==> config.mk <==
export PLATFORM = asap7
export DESIGN_NAME = adder_bist_ctrl
export DESIGN_NICKNAME = d
export VERILOG_FILES = /design/src/rtl/bist_pkg.sv /design/src/rtl/adder_golden_model.sv /design/src/rtl/adder_bist_ctrl.sv
export SDC_FILE = /design/constraint.sdc
export NUM_CORES = 1
export LEC_CHECK = 0
export BUFFER_PORTS_ARGS = -buffer_cell BUFx2_ASAP7_75t_R
export CORE_MARGIN = 1.2
export CORE_UTILIZATION = 25
export CORNER = WC
export CTS_BUF_LIST = BUFx16f_ASAP7_75t_R
export CTS_CLUSTER_DIAMETER = 40
export DETAILED_ROUTE_END_ITERATION = 8
export GPL_TIMING_DRIVEN = 0
export PLACE_DENSITY = 0.43
export SETUP_SLACK_MARGIN = 5.0
export SYNTH_ARGS = -nofsm -noshare
export SYNTH_HDL_FRONTEND = slang
export SYNTH_SLANG_ARGS = --single-unit
==> constraint.sdc <==
# times in ps, capacitances in fF
create_clock -name clk -period 660 [get_ports clk]
set_input_delay 165 -clock clk [delete_from_list [all_inputs] [get_ports clk]]
set_output_delay 165 -clock clk [all_outputs]
set_load 1 [all_outputs]
==> src/rtl/bist_pkg.sv <==
// Shared types and the reference adder used by the adder BIST controller.
package bist_pkg;

  // Widest operand the reference adder supports.
  localparam int unsigned MaxWidth = 32;

  typedef enum logic [1:0] {
    StIdle,
    StApply,
    StCheck,
    StDone
  } bist_state_t;

  // Returns {cout, s} of a + b + cin at MaxWidth; callers truncate to their width.
  function automatic logic [MaxWidth:0] golden_add(input logic [MaxWidth-1:0] a,
                                                   input logic [MaxWidth-1:0] b,
                                                   input logic                cin);
    return {1'b0, a} + {1'b0, b} + {{MaxWidth{1'b0}}, cin};
  endfunction

endpackage

==> src/rtl/adder_golden_model.sv <==
// Combinational reference sum {cout, s} for a Width-bit adder.
module adder_golden_model
  import bist_pkg::*;
#(
  parameter int unsigned Width = 1
) (
  input  logic [Width-1:0] a_i,
  input  logic [Width-1:0] b_i,
  input  logic             cin_i,
  output logic [Width:0]   sum_o
);

  assign sum_o = (Width + 1)'(golden_add(MaxWidth'(a_i), MaxWidth'(b_i), cin_i));

endmodule

==> src/rtl/adder_bist_ctrl.sv <==
// Exhaustive {a,b,cin} sweep over an external adder, checking each result against
// a reference sum; counts mismatches and captures the first failing vector.
module adder_bist_ctrl
  import bist_pkg::*;
#(
  parameter int unsigned Width  = 1,
  parameter int unsigned Settle = 1,
  parameter int unsigned ErrW   = 32
) (
  input  logic                 clk,
  input  logic                 reset,
  input  logic                 start_i,
  output logic [Width-1:0]     dut_a_o,
  output logic [Width-1:0]     dut_b_o,
  output logic                 dut_cin_o,
  input  logic [Width-1:0]     dut_s_i,
  input  logic                 dut_cout_i,
  output logic                 busy_o,
  output logic                 done_o,
  output logic                 pass_o,
  output logic [2*Width+1:0]   vec_count_o,
  output logic [ErrW-1:0]      err_count_o,
  output logic [2*Width:0]     first_err_o
);

  localparam int unsigned NvW   = 2 * Width + 1;
  localparam int unsigned WaitW = (Settle > 1) ? $clog2(Settle) : 1;

  bist_state_t      state_q, state_d;
  logic [NvW-1:0]   idx_q, idx_d;
  logic [WaitW-1:0] wait_q, wait_d;
  logic [NvW:0]     vec_count_q, vec_count_d;
  logic [ErrW-1:0]  err_count_q, err_count_d;
  logic [NvW-1:0]   first_err_q, first_err_d;
  logic [Width:0]   golden;
  logic             mismatch;

  // The driven vector is decoded straight from the registered index.
  assign dut_a_o   = idx_q[NvW-1:Width+1];
  assign dut_b_o   = idx_q[Width:1];
  assign dut_cin_o = idx_q[0];

  adder_golden_model #(
    .Width(Width)
  ) u_golden (
    .a_i  (dut_a_o),
    .b_i  (dut_b_o),
    .cin_i(dut_cin_o),
    .sum_o(golden)
  );

  // Case inequality so an X/Z on the DUT side is reported as a mismatch.
  assign mismatch = ({dut_cout_i, dut_s_i} !== golden);

  always_comb begin
    state_d     = state_q;
    idx_d       = idx_q;
    wait_d      = wait_q;
    vec_count_d = vec_count_q;
    err_count_d = err_count_q;
    first_err_d = first_err_q;
    case (state_q)
      StIdle, StDone: begin
        if (start_i) begin
          state_d     = StApply;
          idx_d       = '0;
          wait_d      = '0;
          vec_count_d = '0;
          err_count_d = '0;
          first_err_d = '0;
        end
      end
      StApply: begin
        if (wait_q == WaitW'(Settle - 1)) begin
          state_d = StCheck;
          wait_d  = '0;
        end else begin
          wait_d = wait_q + 1'b1;
        end
      end
      StCheck: begin
        vec_count_d = vec_count_q + 1'b1;
        if (mismatch) begin
          if (err_count_q != '1) begin
            err_count_d = err_count_q + 1'b1;
          end
          if (err_count_q == '0) begin
            first_err_d = idx_q;
          end
        end
        if (idx_q == '1) begin
          state_d = StDone;
        end else begin
          state_d = StApply;
          idx_d   = idx_q + 1'b1;
          wait_d  = '0;
        end
      end
      default: state_d = StIdle;
    endcase
  end

  always_ff @(posedge clk) begin
    if (!reset) begin
      state_q     <= StIdle;
      idx_q       <= '0;
      wait_q      <= '0;
      vec_count_q <= '0;
      err_count_q <= '0;
      first_err_q <= '0;
    end else begin
      state_q     <= state_d;
      idx_q       <= idx_d;
      wait_q      <= wait_d;
      vec_count_q <= vec_count_d;
      err_count_q <= err_count_d;
      first_err_q <= first_err_d;
    end
  end

  assign busy_o      = (state_q == StApply) || (state_q == StCheck);
  assign done_o      = (state_q == StDone);
  assign pass_o      = done_o && (err_count_q == '0);
  assign vec_count_o = vec_count_q;
  assign err_count_o = err_count_q;
  assign first_err_o = first_err_q;

endmodule

After elaboration in Yosys (flattened, before gate mapping):

Index checks and enable logic that the tools add are counted.

* bits in registers: 45
* input bits: 5
* output and inout port bits: 45
* logic and storage cells: 56

* add/subtract/negate cells: 6
* equality and inequality tests: 12
* multiplexer cells: 20
* reductions and logical operators: 12

Operators by type and width (number)
* $mux 32: 3
* $pmux 32 s2: 1
* $add 32x1->32 const B: 1
* $logic_not 32->1: 1
* $ne 32x32->1 const B: 1
* $mux 3: 4
* $ne 2x2->1 const B: 6
* $pmux 3 s2: 2
* $pmux 4 s2: 1
* $reduce_and 4->1: 2
* $mux 2: 3
* $pmux 2 s3: 1
* $reduce_and 2->1: 3
* $add 4x1->4 const B: 1
* $eq 2x2->1 const B: 2
* $mux 4: 1
* $add 3x1->3 const B: 1
* $eq 3x3->1 const B: 1
* $mux 1: 3
* $pmux 1 s3: 1
* $reduce_and 3->1: 1
* $add 1x1->2: 1
* $add 2x1->2: 1
* $eq 2x1->1 const B: 1
* 7 further kinds: 7

Longest topological paths before layout:

Gate-level depths: netlist of run 1.

* depth after elaboration: 5
* gate-level depth with buffers: 11

By module:

Synthesis of run 1 repeated with hierarchy kept, for this count alone.

* cell total of the unflattened synthesis: 315
* area total of the unflattened synthesis: 37.485 sq um

Modules (own cells, without submodules)
* adder_bist_ctrl: times used 1, cells an instance 312, area an instance 37.135 sq um
* adder_golden_model: times used 1, cells an instance 3, area an instance 0.350 sq um

Worst setup path before layout of run 1:

OpenSTA, ideal clock, no wires.

* kind: reg2reg
* start point: register err_count_q[3] (netlist: err_count_o[3])
* end point: register err_count_q[8] (netlist: err_count_o[8])
* setup time: 27.6 ps
* arrival: 554.7 ps
* setup slack: 77.7 ps
* cell stages (with the launch flop): 10
* buffers on the path: 3
* clock period less this slack: 582.3 ps
* cell sequence: DFFHQNx1 -> OR4x1 -> OR5x1 -> BUFx6f -> OR3x1 -> OAI21x1 -> BUFx3 -> AO21x1 -> AO32x1 -> BUFx2

* cells in the longest elaborated chain, start to end: 4
* elaborated cells between the ends (all ways): 7
* classes of those cells: 1 x add/sub; 2 x eq/ne; 3 x mux; 1 x reduce/logical

Ends and longest elaborated chain
* start, declared: line adder_bist_ctrl.sv:33 `logic [ErrW-1:0] err_count_q, err_count_d;`
* start signal, assigned: line adder_bist_ctrl.sv:116 `err_count_q <= err_count_d;`
* $add 32x1->32: line adder_bist_ctrl.sv:85 `err_count_d = err_count_q + 1'b1;`
* $mux 32: line adder_bist_ctrl.sv:84 `if (err_count_q != '1) begin`
* $mux 32: line adder_bist_ctrl.sv:83 `if (mismatch) begin`
* $pmux 32 s2: line adder_bist_ctrl.sv:62 `case (state_q)`

Several ways; a longest one is shown, not always the timed one. The select of a mux whose other input is x is not followed.
A chain may end at the register's enable or synchronous reset.

Worst setup path after layout of run 1:

* start point: register err_count_q[3] (netlist: err_count_o[3])
* end point: register err_count_q[22] (netlist: err_count_o[22])

The elaborated chain is that of the path after synthesis.

==> results of run 1 <==
## state kept, by name, summed over array words and instances, names as in the netlist
| name | cells |
|---|---|
| state_q | 2 |
| idx_q | 3 |
| first_err_o | 3 |
| err_count_o | 32 |
| vec_count_o | 4 |
## layer usage
layer | wire, um | part of all wire [%] | vias to the layer above
M1 | - | - | 1293
M5 | 20 | 1.8 | 2
M2 | 499 | 46 | 1826
M7 | 0 | 0 | -
M6 | 0 | 0 | 0
M3 | 508 | 47 | 141
M4 | 61 | 5.6 | 28
## cell families (layout without fill, tap and decap cells)
group,count (synthesis),in the layout
flops,44,44
fa+ha+maj,3,3
xor+xnor,4,4
compound gates,80,80
simple gates,112,112
buf+inv,95,157
## synth_stat cells
master and count:
AND5x1 5, NOR3x1 2, DFFHQNx1 44, OA211x2 7
AND3x1 23, XNOR2x2 3, INVx1 53, AO32x1 18
OR5x1 8, FAx1 1, AND2x4 1, BUFx3 13
OR4x1 15, OAI21x1 13, OA21x2 8, OR3x1 15
NAND2x1 8, BUFx6f 3, MAJx2 2, OR2x2 7
BUFx2 26, NOR2x1 11, XOR2x2 1, AND4x1 10
AOI211x1 1, AO21x1 33, AND2x2 7
## where the power goes
part,internal (uW),switching [uW]
logic,11.8,13.6
clock network,41.6,25.3
registers,63.9,0.836
## stage by stage
step	area (um2)	total power [uW]	util [%]	setup WS, ps	std cells
after global placement	45.0	91.4	29.9	8.51	477
after detailed placement	45.0	91.5	29.9	6.80	477
after global routing	47.2	162	31.4	16.5	490
after floorplan	38.8	85.9	-	77.7	338
after CTS	46.7	158	31.1	9.58	485
final	47.2	158	31.4	34.1	490
## final timing paths
kind / end / slack (ps) / depth (start not counted)
worst min-delay path: first_err_o[2]$_SDFFE_PN0P_ / 113 / 2
worst max-delay path: err_count_o[22]$_SDFFE_PN0P_ / 34 / 10
worst min register to register: first_err_o[2]$_SDFFE_PN0P_ / 113 / 2
worst max register to register: err_count_o[22]$_SDFFE_PN0P_ / 34 / 10
## cell type report
cell class	instances	area, um2	share of cell area (%)
clock inverters	3	0.146	0.309
clock buffers	5	1.60	3.40
multi-input cells	199	20.2	42.8
plain buffers	42	3.47	7.36
well taps	90	2.62	5.56
repair buffers	54	4.01	8.50
inverters	53	2.32	4.91
flip-flops and latches	44	12.8	27.2
## worst max-delay path, cell delays in order, from the launching register on
cell and delay, ps:
DFFHQNx1 106, OR4x1 98, OR5x1 86, BUFx6f 38, OR3x1 60, OA21x2 44
BUFx6f 33, AND2x4 40, BUFx6f 35, AO32x1 48, BUFx3 28
## timing repair
item | 4_1_cts | 5_1_grt
setup endpoints to repair | 0 | 11
setup buffers | 0 | 5
endpoints found under the hold margin | 0 | 0
==> flow_metrics.env, run 1 <==
export IMPL_ir_drop_mv=1.20
export IMPL_avgSynthCellArea_um2=0.115
export IMPL_cp_start_kind="flop"
export IMPL_cap_violations=0
export IMPL_busiest_layer="M2"
export IMPL_fmax_mhz=1600
export IMPL_synth_top_area_share_pct=33.1
export IMPL_cts_tree="done"
export IMPL_ys_seq_elements=44
export IMPL_m4_usage_pct=1.88
export IMPL_synth_area_leaders="DFFHQNx1, AO21x1, INVx1"
export IMPL_yosys_area_share_simple_pct=27.7
export IMPL_crit_arrival_ps=678
export IMPL_tns_ps=0
export IMPL_grt_m3_usage_pct=11.6
export IMPL_dp_hpwl_um=795
export IMPL_period_minus_slack_ps=626
export IMPL_synth_seq_area_share_pct=33.1
export IMPL_synth_cell_area_um2=38.8
export IMPL_start_util_pct=25.8
export IMPL_fillers=760
export IMPL_fp_row_count=45
export IMPL_synth_comb_area_leader="simple AND/OR/NAND/NOR gates"
export IMPL_cp_max_fo=10
export IMPL_grt_max_degree=13
export IMPL_fin_nets=405
export IMPL_p_leak_uw=0.672
export IMPL_drc_errors=0
export IMPL_fin_skew_ps=4.42
export IMPL_syn_nets=344
export IMPL_fin_crit_sh_pct=94.8
export IMPL_viasPerCell=6.71
export IMPL_end_kind="flop"
export IMPL_synth_distinct_cells=27
export IMPL_grt_util_m2_pct=13.5
export IMPL_routabilityCongestion=0.549
export IMPL_path_clk_slew_ps=17
export IMPL_dieArea_um2=221
export IMPL_worstMarginPinSlew_ps=119
export IMPL_io_pins=50
export IMPL_crit_start="err_count_o[3]$_SDFFE_PN0P_"
export IMPL_grt_first_pass_wirelength_um=1630
export IMPL_relSlewSlack_pct=62.9
export IMPL_cts_made_buffers=5
export IMPL_postCtsHoldBufs=0
export IMPL_finalHoldViolations=0
export IMPL_vias=3290
export IMPL_p_per_area_nw_per_um2=3340
export IMPL_synthCells=338
export IMPL_die_w_um=14.9
export IMPL_drt_iter0_drc=59
export IMPL_diodes=0
export IMPL_crit_type="reg2reg"
export IMPL_core_area_um2=150
export IMPL_final_cell_mix="BUFx2, INVx1, DFFHQNx1, AO21x1, AND3x1"
export IMPL_status="completed"
export IMPL_routed_wl_um=1090
export IMPL_syn2layout_area_growth_pct=21.6
export IMPL_final_common_cell="BUFx2"
export IMPL_synth_compound_area_share_pct=21.4
export IMPL_setup_viol=0
export IMPL_hold_class="reg2reg"
export IMPL_synth_xor_area_share_pct=1.65
export IMPL_yosysWarnings=1
export IMPL_clock_latency_ps=58
export IMPL_cts_max_path_buffers=2
export IMPL_yosys_area_top_type="DFFHQNx1"
export IMPL_die_y_um=14.9
export IMPL_drive_above_1_share_pct=34.5
export IMPL_timing_final_max_slew_violations=0
export IMPL_grtUsageTotal_pct=5.89
export IMPL_first_global_vias=3081
export IMPL_cts_sinks=44
export IMPL_rsz0062_at_grt="false"
export IMPL_synthAdderAreaFrac_pct=1.20
export IMPL_htree_levels=2
export IMPL_min_from="first_err_o[2]$_SDFFE_PN0P_"
export IMPL_portBuffers=49
export IMPL_r2r_start="err_count_o[3]$_SDFFE_PN0P_"
export IMPL_cts_repair_resized=0
export IMPL_antenna_left=0
export IMPL_drt_pass1_iter_count=4
export IMPL_overflow=0
export IMPL_worst_hold_slack_ps=113
export IMPL_avgRoutedWirePerCell_um=2.22
export IMPL_critical_path_required_ps=712
export IMPL_cts_root_buf="BUFx16f"
No activity file was read; power rests on OpenSTA's default activity.
==> run 2, diff against run 1 <==
--- a/config.mk
+++ b/config.mk
@@ -9,7 +9,6 @@
 export CORE_MARGIN = 1.2
 export CORE_UTILIZATION = 25
 export CORNER = WC
-export CTS_BUF_LIST = BUFx16f_ASAP7_75t_R
 export CTS_CLUSTER_DIAMETER = 40
 export DETAILED_ROUTE_END_ITERATION = 8
 export GPL_TIMING_DRIVEN = 0
==> run 2 against run 1 <==
Against the previous run:
- clock-buffer cell count rose by 3
- critical path depth unchanged
- critical endpoint is now err_count_o[25]$_SDFFE_PN0P_
- worst setup slack worse by 2.4 ps
==> flow_metrics.env, run 2 (synthesized netlist as in run 1, its figures left out) <==
export IMPL_die_w_um=14.9
export IMPL_crit_path_max_incr_delay_ps=115
export IMPL_grt_first_pass_wirelength_um=1640
export IMPL_fmax_mhz=1590
export IMPL_start_util_pct=25.8
export IMPL_fin_skew_ps=5.75
export IMPL_drc_errors=0
export IMPL_post_place_ws_ps=6.80
export IMPL_place_area_um2=45.0
export IMPL_cts_sinks=44
export IMPL_largest_reg_flops=32
export IMPL_avgRoutedWirePerCell_um=2.20
export IMPL_dp_hpwl_um=795
export IMPL_stdcell_area_um2=46.1
export IMPL_crit_type="reg2reg"
export IMPL_drive_above_1_share_pct=34.8
export IMPL_cp_max_fo=10
export IMPL_hold_class="reg2reg"
export IMPL_worst_slack_ps=31.7
export IMPL_relSlewSlack_pct=62.5
export IMPL_fin_cells=489
export IMPL_cp_common_cell="BUFx6f"
export IMPL_rsz0062_at_grt="false"
export IMPL_worstMarginPinSlew_ps=120
export IMPL_reg2reg_depth=10
export IMPL_cp_start_kind="flop"
export IMPL_drt_iter0_drc=62
export IMPL_final_common_cell="BUFx2"
export IMPL_portBuffers=49
export IMPL_grtUsageTotal_pct=5.90
export IMPL_place_inst=477
export IMPL_fin_nets=404
export IMPL_critical_path_required_ps=744
export IMPL_cp_slowest_cell="DFFHQNx1"
export IMPL_vias=3239
export IMPL_dieArea_um2=221
export IMPL_final_cell_mix="BUFx2, INVx1, DFFHQNx1, AO21x1, AND3x1"
export IMPL_die_y_um=14.9
export IMPL_cts_root_buf="BUFx4"
export IMPL_setup_viol=0
export IMPL_routed_wl_um=1080
export IMPL_timing_final_max_slew_violations=0
export IMPL_clock_latency_ps=86
export IMPL_ir_drop_mv=0.741
export IMPL_drt_pass1_iter_count=5
export IMPL_core_area_um2=150
export IMPL_cts_made_buffers=5
export IMPL_min_path_cells=2
export IMPL_antenna_left=0
export IMPL_path_cells="OR4x1 > OR5x1 > BUFx6f > OR3x1 > OA21x2 > BUFx6f > AND2x4 > BUFx6f > AO32x1 > BUFx3"
export IMPL_finalHoldViolations=0
export IMPL_diodes=0
export IMPL_cap_violations=0
export IMPL_syn2layout_area_growth_pct=18.8
export IMPL_p_leak_uw=0.645
export IMPL_routabilityCongestion=0.549
export IMPL_grt_max_degree=13
export IMPL_fp_row_count=45
export IMPL_fin_crit_sh_pct=95.2
export IMPL_p_per_area_nw_per_um2=2730
export IMPL_htree_levels=2
export IMPL_viasPerCell=6.62
export IMPL_tns_ps=0
export IMPL_cts_tree="done"
export IMPL_status="completed"
export IMPL_first_global_vias=3081
export IMPL_overflow=0
export IMPL_period_minus_slack_ps=628
export IMPL_worst_hold_slack_ps=113
export IMPL_crit_arrival_ps=712
export IMPL_io_pins=50
export IMPL_end_kind="flop"
export IMPL_cts_max_path_buffers=2
export IMPL_path_clk_slew_ps=41
## run 2: path summary, 6_finish.rpt
| kind | from | end | slack, ps |
|---|---|---|---|
| min | err_count_o[2]$_SDFFE_PN0P_ | err_count_o[3]$_SDFFE_PN0P_ | 113 |
| max reg2reg | err_count_o[3]$_SDFFE_PN0P_ | err_count_o[25]$_SDFFE_PN0P_ | 32 |
| max | err_count_o[3]$_SDFFE_PN0P_ | err_count_o[25]$_SDFFE_PN0P_ | 32 |
| min reg2reg | err_count_o[2]$_SDFFE_PN0P_ | err_count_o[3]$_SDFFE_PN0P_ | 113 |
## run 2: per-layer routing
metal / share of wire (%) / global-route usage [%] / wire (um)
M2: 45 / 13.6 / 490
M3: 47 / 11.6 / 503
M4: 5.8 / 1.88 / 62
M5: 1.9 / 1.45 / 21
M6: 0 / 0 / 0
M7: 0 / 0 / 0
## run 2: layout make-up
cell class                      count  area, um2
Sequential cell                    44       12.8
Tap cell                           90       2.62
Fill cell                         764        104
Inverter                           53       2.32
Clock buffer                        8      0.773
Multi-Input combinational cell    199       20.2
Buffer                             42       3.47
Timing Repair Buffer               53       3.88
## run 2: critical path: cells and delay by family (launching register included)
kind / cells / cell delay [ps]
flops: 1 / 115
buf+inv: 4 / 134
compound gates: 2 / 91
simple gates: 4 / 281
## run 2: through the flow
stage               utilization [%]  power, uW
floorplan                         -       85.9
global placement               29.9       91.4
detailed placement             29.9       91.5
CTS                            30.5        126
global route                   30.7        130
finish                         30.7        126
## run 2: where the power goes
| group | switching (uW) | internal (uW) | leakage [uW] |
|---|---|---|---|
| combinational | 13.5 | 11.5 | 0.521 |
| clock | 21.2 | 15.2 | 0.0120 |
| sequential | 0.841 | 62.9 | 0.111 |
## run 2: timing repair
item / in CTS / in global routing
pin swaps: 1 / 1
hold buffers: 0 / 0
hold endpoints to repair: 0 / 0
endpoints found under the setup margin: 3 / 11
setup buffers: 0 / 4
cloned: 0 / 0
resized for setup: 0 / 0
==> run 3, diff against run 2 <==
--- a/config.mk
+++ b/config.mk
@@ -12,7 +12,7 @@
 export CTS_CLUSTER_DIAMETER = 40
 export DETAILED_ROUTE_END_ITERATION = 8
 export GPL_TIMING_DRIVEN = 0
-export PLACE_DENSITY = 0.43
+export PLACE_DENSITY = 0.44
 export SETUP_SLACK_MARGIN = 5.0
 export SYNTH_ARGS = -nofsm -noshare
 export SYNTH_HDL_FRONTEND = slang
==> constraint.sdc (replaced) <==
# times in ps, capacitances in fF
create_clock -name clk -period 570 [get_ports clk]
set_input_delay 142.5 -clock clk [delete_from_list [all_inputs] [get_ports clk]]
set_output_delay 142.5 -clock clk [all_outputs]
set_load 1 [all_outputs]
==> run 3 against run 2 <==
Against the previous run:
- the run now ends with negative setup slack unresolved
- design area rose by 6.1%
- flip-flop and latch count did not move
- via count rose by 6.9%
- worst setup slack got worse by 32 ps
- combinational power rose by 27%
- first-iteration DRC count did not move
- clock power rose by 62%
- utilization rose by 1.9 points
- power rose by 31%
- global-route usage rose by 0.12 points
- sequential power rose by 15%
- critical path type is now reg2out
- highest routed layer unchanged
==> flow_metrics.env, run 3 (synthesized netlist as in run 1, its figures left out) <==
export IMPL_vias=3461
export IMPL_reg2reg_slack_ps=20
export IMPL_p_per_area_nw_per_um2=3380
export IMPL_overflow=0
export IMPL_fmax_mhz=1750
export IMPL_cap_violations=0
export IMPL_final_common_cell="BUFx2"
export IMPL_io_pins=50
export IMPL_crit_arrival_ps=428
export IMPL_setup_viol=1
export IMPL_dieArea_um2=221
export IMPL_power_frac_seq_pct=44.6
export IMPL_swShare_pct=26.5
export IMPL_fp_row_count=45
export IMPL_p_int_uw=121
export IMPL_drt_iter0_drc=62
export IMPL_diodes=0
export IMPL_drc_errors=0
export IMPL_fin_crit_sh_pct=100
export IMPL_hold_class="reg2reg"
export IMPL_clock_latency_ps=86
export IMPL_finalHoldViolations=0
export IMPL_path_clk_slew_ps=42
export IMPL_first_global_vias=3159
export IMPL_relSlewSlack_pct=68.1
export IMPL_htree_levels=2
export IMPL_comb_power_share_pct=19.7
export IMPL_ir_drop_mv=1.25
export IMPL_die_y_um=14.9
export IMPL_routed_wl_um=1120
export IMPL_hold_end="first_err_o[1]$_SDFFE_PN0P_"
export IMPL_grt_first_pass_wirelength_um=1670
export IMPL_violations="negative setup slack"
export IMPL_p_leak_uw=0.701
export IMPL_period_minus_slack_ps=570
export IMPL_cp_start_kind="flop"
export IMPL_grt_max_degree=15
export IMPL_start_util_pct=25.8
export IMPL_status="finished, violations left"
export IMPL_cts_max_path_buffers=2
export IMPL_utilization_pct=32.5
export IMPL_end_kind="output port"
export IMPL_portBuffers=49
export IMPL_viasPerCell=6.72
export IMPL_fin_skew_ps=5.23
export IMPL_routabilityCongestion=0.551
export IMPL_antenna_left=0
export IMPL_avgRoutedWirePerCell_um=2.17
export IMPL_reg2reg_to="err_count_o[19]$_SDFFE_PN0P_"
export IMPL_worstMarginPinSlew_ps=102
export IMPL_dp_hpwl_um=781
export IMPL_min_path_cells=2
export IMPL_cts_root_buf="BUFx4"
export IMPL_rsz0062_at_grt="true"
export IMPL_grtUsageTotal_pct=6.02
export IMPL_fin_nets=430
export IMPL_core_area_um2=150
export IMPL_cts_made_buffers=5
export IMPL_r2r_start="err_count_o[10]$_SDFFE_PN0P_"
export IMPL_largest_reg_flops=32
export IMPL_fin_cells=515
export IMPL_timing_final_max_slew_violations=0
export IMPL_drt_pass1_iter_count=2
export IMPL_cts_tree="done"
export IMPL_die_w_um=14.9
export IMPL_place_area_um2=45.1
export IMPL_crit_type="reg2out"
export IMPL_min_from="first_err_o[1]$_SDFFE_PN0P_"
export IMPL_critical_path_required_ps=428
export IMPL_reg2reg_depth=9
export IMPL_clkPwrFrac_pct=35.7
export IMPL_syn2layout_area_growth_pct=26.0
export IMPL_place_inst=477
export IMPL_cts_sinks=44
export IMPL_drive_above_1_share_pct=39.8
export IMPL_cp_max_fo=2
export IMPL_worst_slack_ps=-0.318
export IMPL_final_cell_mix="BUFx2, INVx1, DFFHQNx1, AO21x1, AND3x1"
export IMPL_tns_ps=-0.318
export IMPL_stdcell_area_um2=48.9
export IMPL_p_switching_uw=43.8
-- run 3: changes by cell type in the layout (fill, tap and decap cells not counted), sizes merged --
| cell | before | now |
|---|---|---|
| INV | 53 | 54 |
| BUF | 103 | 128 |
-- run 3: power groups by stage --
stage	registers [uW]	clock network [uW]	logic (uW)
2_1_floorplan	76.9	0	22.6
3_3_place_gp	77.0	0	28.5
3_5_place_dp	77.0	0	28.6
4_1_cts	73.7	59.8	31.2
5_1_grt	73.7	61.9	34.1
6_report	73.7	59.0	32.5
-- run 3: area by class of cell --
cell class	instances	area, um2
sequential	44	12.8
buffer	29	2.52
inverter	53	2.36
clock buffer	7	1.15
timing repair buffer	92	7.01
fill	792	101
clock inverter	1	0.0729
multi-input combinational	199	20.3
tap	90	2.62
-- run 3: routing by layer --
metal	track usage [%]	wire length [um]
M7	0	0
M6	0	0
M5	1.83	33
M4	1.77	76
M3	11.8	527
M2	13.8	482
-- run 3: how the worst max path moves through the flow --
stage | from | end | slack [ps] | cells past startpoint
4_1_cts | err_count_o[3]$_SDFFE_PN0P_ | pass_o | -5 | 6
2_1_floorplan | err_count_o[3]$_SDFFE_PN0P_ | err_count_o[31]$_SDFFE_PN0P_ | -5 | 9
3_5_place_dp | err_count_o[3]$_SDFFE_PN0P_ | err_count_o[28]$_SDFFE_PN0P_ | -77 | 9
5_1_grt | err_count_o[3]$_SDFFE_PN0P_ | pass_o | -14 | 6
6_report | err_count_o[3]$_SDFFE_PN0P_ | pass_o | -0.3 | 6
3_3_place_gp | err_count_o[3]$_SDFFE_PN0P_ | err_count_o[20]$_SDFFE_PN0P_ | -72 | 9
-- run 3: metrics by stage --
step	setup slack, ps	hold WS, ps	power (uW)
floorplan	-5.38	106	99.4
global placement	-72.4	115	106
detailed placement	-77.2	114	106
CTS	-4.54	115	165
global route	-13.8	115	170
finish	-0.318	115	165
-- run 3: worst max-delay path, cell delays in order (launching register included) --
cell      delay, ps
DFFHQNx1         89
BUFx3            33
AND4x1           43
AND5x1           64
AND4x1           54
AND2x2           34
BUFx3            24
-- run 3: repair_timing --
action	in CTS	in global routing
resized for setup	9	6
endpoints found under the setup margin	33	18
pin swaps	8	19
hold buffers	0	0
gates cloned	0	1
setup buffers	31	11
